File: src/rtl/afifo_pattern_pkg.sv
// Shared definitions for the async FIFO pattern checker: FSM states and the
// test-pattern definition used by both the read-side checker and the
// write-side generator.
package afifo_pattern_pkg;

  typedef enum logic [1:0] {
    ST_IDLE  = 2'd0,
    ST_READ  = 2'd1,
    ST_DRAIN = 2'd2,
    ST_DONE  = 2'd3
  } afifo_state_t;

  localparam logic [19:0]  PATTERN_CONST = 20'h55000;
  localparam int unsigned  PATTERN_SHIFT = 20;

  // Expected FIFO word for a given index, masked to the FIFO data width.
  function automatic logic [31:0] afifo_expected(input logic [31:0] index,
                                                 input int unsigned width);
    logic [31:0] raw;
    logic [31:0] mask;
    raw  = index | (index << PATTERN_SHIFT) | {12'h000, PATTERN_CONST};
    mask = (width >= 32) ? '1 : ((32'd1 << width) - 32'd1);
    return raw & mask;
  endfunction

endpackage

File: src/rtl/afifo_pattern_gen.sv
// Combinational expected-word generator. Kept as its own block so the read
// checker and the write-side generator share one pattern definition.
module afifo_pattern_gen
  import afifo_pattern_pkg::*;
#(
  parameter int unsigned DATA_WIDTH  = 18,
  parameter int unsigned INDEX_WIDTH = 10
) (
  input  logic [INDEX_WIDTH-1:0] index,
  output logic [DATA_WIDTH-1:0]  expected
);

  // Pattern word for the requested index
  always_comb begin
    expected = DATA_WIDTH'(afifo_expected(32'(index), DATA_WIDTH));
  end

endmodule

File: src/rtl/afifo_pattern_reader.sv
// Read-side traffic checker for the BRAM async FIFO: pops DEPTH words,
// compares each against the shared pattern and reports errors, underruns
// and completion.
module afifo_pattern_reader
  import afifo_pattern_pkg::*;
#(
  parameter int unsigned DATA_WIDTH = 18,
  parameter int unsigned ADDR_WIDTH = 10,
  parameter int unsigned RD_LATENCY = 1,
  parameter int unsigned CNT_WIDTH  = 16
) (
  input  logic                  clock0,
  input  logic                  Async_Flush,
  input  logic                  Start,
  input  logic                  Empty,
  input  logic                  Underrun_Error,
  input  logic [DATA_WIDTH-1:0] DOUT,
  output logic                  POP,
  output logic                  Busy,
  output logic                  Done,
  output logic                  Mismatch,
  output logic [CNT_WIDTH-1:0]  Error_Count,
  output logic [ADDR_WIDTH-1:0] Fail_Index
);

  localparam logic [ADDR_WIDTH:0] DEPTH = {1'b1, {ADDR_WIDTH{1'b0}}};

  afifo_state_t          state;
  logic [ADDR_WIDTH:0]   pops_issued;
  logic [ADDR_WIDTH:0]   pops_next;
  logic [RD_LATENCY-1:0] pipe_valid;
  logic [ADDR_WIDTH-1:0] pipe_index [RD_LATENCY];
  logic [ADDR_WIDTH-1:0] check_index;
  logic                  check_valid;
  logic                  check_fail;
  logic                  pipe_drains;
  logic [DATA_WIDTH-1:0] expected;

  afifo_pattern_gen #(
    .DATA_WIDTH  (DATA_WIDTH),
    .INDEX_WIDTH (ADDR_WIDTH)
  ) u_gen (
    .index    (check_index),
    .expected (expected)
  );

  // Pop accounting, pipe-output compare and drain detection
  always_comb begin
    pops_next   = pops_issued + {{ADDR_WIDTH{1'b0}}, POP};
    check_valid = pipe_valid[RD_LATENCY-1];
    check_index = pipe_index[RD_LATENCY-1];
    check_fail  = check_valid && (DOUT != expected);
    // The pipe is empty after this edge when only the output stage (if any) holds a word.
    pipe_drains = 1'b1;
    for (int unsigned i = 0; i + 1 < RD_LATENCY; i++) begin
      if (pipe_valid[i]) pipe_drains = 1'b0;
    end
  end

  // Read-latency pipe carrying {valid,index} of each accepted pop to the compare point
  always_ff @(posedge clock0 or posedge Async_Flush) begin
    if (Async_Flush) begin
      pipe_valid <= '0;
      for (int unsigned i = 0; i < RD_LATENCY; i++) pipe_index[i] <= '0;
    end else begin
      pipe_valid[0] <= POP;
      pipe_index[0] <= pops_issued[ADDR_WIDTH-1:0];
      for (int unsigned i = 1; i < RD_LATENCY; i++) begin
        pipe_valid[i] <= pipe_valid[i-1];
        pipe_index[i] <= pipe_index[i-1];
      end
    end
  end

  // Pass FSM with registered POP/Busy/Done and error bookkeeping
  always_ff @(posedge clock0 or posedge Async_Flush) begin
    if (Async_Flush) begin
      state       <= ST_IDLE;
      POP         <= 1'b0;
      Busy        <= 1'b0;
      Done        <= 1'b0;
      Mismatch    <= 1'b0;
      Error_Count <= '0;
      Fail_Index  <= '0;
      pops_issued <= '0;
    end else begin
      case (state)
        ST_IDLE, ST_DONE: begin
          if (Start) begin
            state       <= ST_READ;
            Busy        <= 1'b1;
            Done        <= 1'b0;
            Mismatch    <= 1'b0;
            Error_Count <= '0;
            Fail_Index  <= '0;
            pops_issued <= '0;
            POP         <= ~Empty;
          end
        end
        ST_READ: begin
          pops_issued <= pops_next;
          if (pops_next == DEPTH) begin
            state <= ST_DRAIN;
            POP   <= 1'b0;
          end else begin
            POP <= ~Empty;
          end
        end
        ST_DRAIN: begin
          if (pipe_drains) begin
            state <= ST_DONE;
            Busy  <= 1'b0;
            Done  <= 1'b1;
          end
        end
        default: state <= ST_IDLE;
      endcase

      if (check_fail) begin
        Mismatch <= 1'b1;
        if (Error_Count == '0) Fail_Index <= check_index;
        if (Error_Count != '1) Error_Count <= Error_Count + CNT_WIDTH'(1);
      end

      if (Busy && Underrun_Error) Mismatch <= 1'b1;
    end
  end

endmodule

File: config.mk
export PLATFORM = ihp-sg13g2
export DESIGN_NAME = afifo_pattern_reader
export DESIGN_NICKNAME = d
export VERILOG_FILES = /design/src/rtl/afifo_pattern_pkg.sv /design/src/rtl/afifo_pattern_gen.sv /design/src/rtl/afifo_pattern_reader.sv
export SDC_FILE = /design/constraint.sdc
export NUM_CORES = 1
export LEC_CHECK = 0
export BUFFER_PORTS_ARGS = -buffer_cell sg13g2_buf_2
export CAP_MARGIN = 20
export CORE_UTILIZATION = 28
export DETAILED_ROUTE_END_ITERATION = 6
export GPL_ROUTABILITY_DRIVEN = 0
export SLEW_MARGIN = 10
export SYNTH_ARGS = -nofsm -noshare
export SYNTH_HDL_FRONTEND = slang
export SYNTH_SLANG_ARGS = --single-unit
export TNS_END_PERCENT = 10
File: constraint.sdc
create_clock -name clock0 -period 2 [get_ports clock0]
set_clock_uncertainty 0.15 [all_clocks]
set_input_delay 0.4 -clock clock0 [delete_from_list [all_inputs] [get_ports clock0]]
set_output_delay 0.4 -clock clock0 [all_outputs]
set_load 0.005 [all_outputs]
==> impl_metrics.toml, run 1 <==
[detailed_routing]
drt-total-wl_um = 9820
drt_pass1_iterations = 4
wl_per_cell_um = 27.3
vias = 2420
drc = 0
drtIter0Drc = 204
viasPerCell = 6.72
ant_nets = 0

[placement]
post-place-cells = 349
hpwl_um = 7650
io_buffers = 52

[timing]
drv_fanout = 0
whs_ps = 101
rsz0062_at_grt = "false"
setup_tns_ps = 0
drv_slew = 0
setup_viol = 0
fin_crit_ps = 1620
fmax_ghz = 0.618
hold_violations = 0
fin_crit_sh = 0.809
worstMarginPinSlew_ps = 280
slew_headroom = 0.888

[clocking]
htreeDepth = 3
cts_resized = 0
cts-buffers-inserted = 9
clk_path_buf_depth = 2
post-cts-setup-buffer-count = 0
clkTransAtPathRegs_ps = 50
cts_sinks = 54
cts_tree = "built"
clk_latency_ps = 230
cts-hold-fix-buffers = 0
cts-root-buf = "buf_4"

[critical_path]
crit_type = "input port to flop"
critical_path_required_ps = 1960
ff2ff_path_depth = 8
r2r-end = "Error_Count[7]"
worst-endpoint-arrival_ps = 1580
endpoint_kind = "flop"
start_kind = "input port"
r2r-start = "check_index[6]"
r2r_slack_ps = 410
path_max_fanout = 8

[grt]
grt_pass1_wl_um = 15100
grt_antenna_before_repair = 0
grt_pass1_vias = 2333
grt.total_usage = 0.0465
overflow = 0
grt_max_degree = 9

[worst_hold_path]
min_from = "pops_issued[6]"
whs_endpoint = "check_index[6]"
holdPathStages = 0
hp-class = "flop to flop"

[synthesis]
synthSimpleGateAreaFrac = 0.246
ys_seq_elements = 54
synth_compound_area_frac = 0.109
synth_comb_area_leader = "simple AND/OR/NAND/NOR gates"
yosysSeqAreaShare = 0.523
post_synth_mux_area_share = 0.0394
syn_area_per_cell_um2 = 17.8
syn_inst = 285
synth_cell_type_count = 31
syn-num-nets = 308
synth_top_area_share = 0.523
netlist_area_mm2 = 0.00506
synth-xor-area-share = 0.0373
netlist.top_cell.by_area = "dfrbpq_1"
synth_warnings = 1
synth_area_leaders = "dfrbpq_1 52%, o21ai_1 4.5%, mux2_1 3.9%"

[power_and_ir_drop]
power_w = 0.00267
p_per_area_mw_per_mm2 = 466
leakage_nw = 767
peakVddDrop_v = 0.00961

[final_layout]
nets = 383
drive_gt1_frac = 0.192
layout_common_cells = "55 x buf_2, 54 x dfrbpq_1, 25 x o21ai_1, 22 x nand3_1, 21 x buf_1"
area_growth_pct = 13.4
stdcell_count = 360
final_common_cell = "buf_2"
antennaDiodeCount = 0

[die]
die_area_mm2 = 0.0287
die_x_um = 169
fp-row-count = 35
ios = 53
nWellTaps = 0
dieHeight_um = 169
initial_core_util = 0.286
core_mm2 = 0.0177

[status]
status = "finished clean"

[job]
maxCapViolCount = 0
## per-stage QoR
| stage | util | instance area [um^2] | worst slack, ps |
|---|---|---|---|
| finish | 0.324 | 5740 | 382 |
| global route | 0.324 | 5740 | 258 |
| CTS | 0.324 | 5740 | 400 |
| detailed placement | 0.316 | 5600 | 150 |
| global placement | 0.316 | 5600 | 174 |
| floorplan | - | 5060 | 296 |
## power breakdown
group | switching (W) | internal, W
clock | 0.000222 | 0.000169
combinational | 0.000175 | 0.000189
sequential | 0.000170 | 0.00175
## cell families (layout without fill, tap and decap cells)
family / Yosys count / after routing
AO/OA/AOI/OAI: 51 / 51
XOR/XNOR: 13 / 13
buffers and inverters: 28 / 103
flip-flops: 54 / 54
multiplexers: 11 / 11
AND/OR/NAND/NOR: 128 / 128
## cell usage after synthesis
master,number
and2_1,19
buf_1,8
a221oi_1,11
nand2_1,16
or4_1,1
o21ai_1,25
xnor2_1,1
a22oi_1,1
a21oi_1,7
nor3_2,2
xor2_1,12
buf_8,2
nor3_1,5
buf_2,2
a21o_1,6
nor2_1,12
and3_1,4
inv_1,14
nor4_1,11
nand2b_1,5
or2_1,2
nand3b_1,1
mux2_1,11
buf_4,2
and4_1,9
nand3_1,22
nand4_1,14
dfrbpq_1,54
nor2b_1,4
or3_1,1
a21oi_2,1
## registers in the layout, summed over array words and instances (netlist names)
register and flops:
Error_Count 16, pops_issued 11, Fail_Index 10, check_index 10, state 2, Busy 1, Done 1, Mismatch 1
POP 1, check_valid 1
## layout make-up
class,instances,area (um^2)
Clock buffer,9,131
Fill cell,1196,12000
Timing Repair Buffer,78,689
Inverter,14,76.2
Sequential cell,54,2650
Clock inverter,2,10.9
Multi-Input combinational cell,203,2190
## critical path, cell delays in order
cell and delay (ps):
buf_2 60, xor2_1 90, nor4_1 280, nand4_1 200, buf_1 120, buf_2 110, buf_1 150, nand4_1 90
nand3_1 80
## worst max path at each step
stage / from / endpoint / slack [ps] / cells past startpoint
floorplan: Async_Flush / Busy / 300 / 1
global placement: DOUT[11] / Error_Count[6] / 170 / 9
detailed placement: DOUT[9] / Error_Count[1] / 150 / 9
CTS: DOUT[9] / Error_Count[7] / 400 / 9
global route: check_index[4] / Error_Count[7] / 260 / 8
finish: DOUT[6] / Error_Count[7] / 380 / 9
## routing by layer
metal / track usage / wire (um)
Metal2: 0.119 / 4900
Metal4: 0.00111 / 584
Metal3: 0.0715 / 4340
Metal5: 0 / 0
(Power assumes the default switching activity.)
==> inputs of run 2 (changes only) <==
==> constraint.sdc (replaced) <==
create_clock -name clock0 -period 1.6 [get_ports clock0]
set_clock_uncertainty 0.15 [all_clocks]
set_input_delay 0.32 -clock clock0 [delete_from_list [all_inputs] [get_ports clock0]]
set_output_delay 0.32 -clock clock0 [all_outputs]
set_load 0.005 [all_outputs]
==> impl_metrics.toml, run 2 (same netlist as run 1, synthesis figures left out) <==
[status]
status = "finished clean"

[critical_path]
path_max_fanout = 8
start_kind = "flop"
critical_path_required_ps = 1540
startpoint = "Error_Count[0]"
crit_end = "Error_Count[5]"
r2r-end = "Error_Count[5]"
worst-endpoint-arrival_ps = 1430
r2r_slack_ps = 100
ff2ff_path_depth = 5
r2r-start = "Error_Count[0]"
endpoint_kind = "flop"
crit_type = "flop to flop"

[clocking]
clk_latency_ps = 230
cts-buffers-inserted = 9
htreeDepth = 3
cts-root-buf = "buf_4"
post-cts-setup-buffer-count = 0
cts_resized = 0
clkTransAtPathRegs_ps = 50
cts_tree = "built"
clk_path_buf_depth = 2
cts-hold-fix-buffers = 0
cts_sinks = 54

[placement]
io_buffers = 52
post-place-cells = 362
postPlaceCellArea_mm2 = 0.00571
hpwl_um = 7780

[grt]
overflow = 0
grt_max_degree = 9
grt_antenna_before_repair = 0
grt_pass1_vias = 2366
grt.total_usage = 0.0483
grt_pass1_wl_um = 15900

[timing]
whs_ps = 118
fin_crit_sh = 0.936
rsz0062_at_grt = "false"
fmax_ghz = 0.668
hold_violations = 0
drv_fanout = 0
setup_viol = 0
drv_slew = 0
worstMarginPinSlew_ps = 314
slew_headroom = 0.875
fin_crit_ps = 1500

[final_layout]
layout_common_cells = "56 x buf_2, 54 x dfrbpq_1, 32 x buf_1, 25 x o21ai_1, 22 x nand3_1"
nets = 396
largest_reg_flops = 16
antennaDiodeCount = 0
top_regs = "Error_Count (16), pops_issued (11)"
fin_area_mm2 = 0.00586
final_common_cell = "buf_2"
area_growth_pct = 15.9
drive_gt1_frac = 0.196
final.fill_count = 1165
stdcell_count = 373
top_register = "Error_Count"

[detailed_routing]
viasPerCell = 6.57
wl_per_cell_um = 27.0
drc = 0
drtIter0Drc = 140
drt-total-wl_um = 10100
vias = 2449
drt_pass1_iterations = 4
ant_nets = 0

[die]
ios = 53
fp-row-count = 35
core_mm2 = 0.0177
die_area_mm2 = 0.0287
die_x_um = 169
initial_core_util = 0.286
nWellTaps = 0
dieHeight_um = 169

[power_and_ir_drop]
p_per_area_mw_per_mm2 = 573
peakVddDrop_v = 0.00829
leakage_nw = 765

[worst_hold_path]
hp-class = "flop to flop"
min_from = "pops_issued[2]"
holdPathStages = 0

[job]
maxCapViolCount = 0
==> run 2: worst min path at each step <==
stage | to | slack (ps)
after global placement | check_index[5] | 90
after CTS | check_index[6] | 120
after detailed placement | check_index[5] | 90
after floorplan | check_index[5] | 70
after global routing | POP | 130
final | check_index[2] | 120
==> run 2: layout make-up <==
| class | count | area (um^2) | area share |
|---|---|---|---|
| Clock buffer | 9 | 131 | 0.0223 |
| Clock inverter | 2 | 10.9 | 0.00186 |
| Inverter | 14 | 78.0 | 0.0133 |
| Multi-Input combinational cell | 203 | 2200 | 0.375 |
| Sequential cell | 54 | 2650 | 0.451 |
| Timing Repair Buffer | 91 | 802 | 0.137 |
==> run 2: worst max-delay path, cell delays in order (launching register included) <==
cell	delay (ps)
dfrbpq_1	280
and4_1	250
nand3_1	180
nor3_2	190
nor3_2	130
a221oi_1	170
==> run 2: report_power, final <==
| part | switching (W) | total [W] | internal, W |
|---|---|---|---|
| sequential | 0.000187 | 0.00237 | 0.00218 |
| clock | 0.000293 | 0.000505 | 0.000212 |
| combinational | 0.000243 | 0.000486 | 0.000243 |
| total | 0.000722 | 0.00336 | 0.00264 |
==> run 2: through the flow <==
| step | worst slack [ps] | setup TNS (ps) | util | total power [W] |
|---|---|---|---|---|
| after floorplan | 191 | 0 | - | 0.00263 |
| after global placement | -139 | -2560 | 0.322 | 0.00287 |
| after detailed placement | -117 | -2150 | 0.322 | 0.00288 |
| after CTS | 71.8 | 0 | 0.330 | 0.00338 |
| after global routing | 4.80 | 0 | 0.331 | 0.00351 |
| final | 103 | 0 | 0.331 | 0.00336 |
==> run 2: routing by layer <==
metal | vias to the layer above | part of all wire | track usage | wire length [um]
Metal5 | - | 0 | 0 | 0
Metal4 | 0 | 0.031 | 0 | 312
Metal3 | 70 | 0.43 | 0.0725 | 4380
Metal2 | 1124 | 0.53 | 0.127 | 5380
Metal1 | 1255 | - | - | -
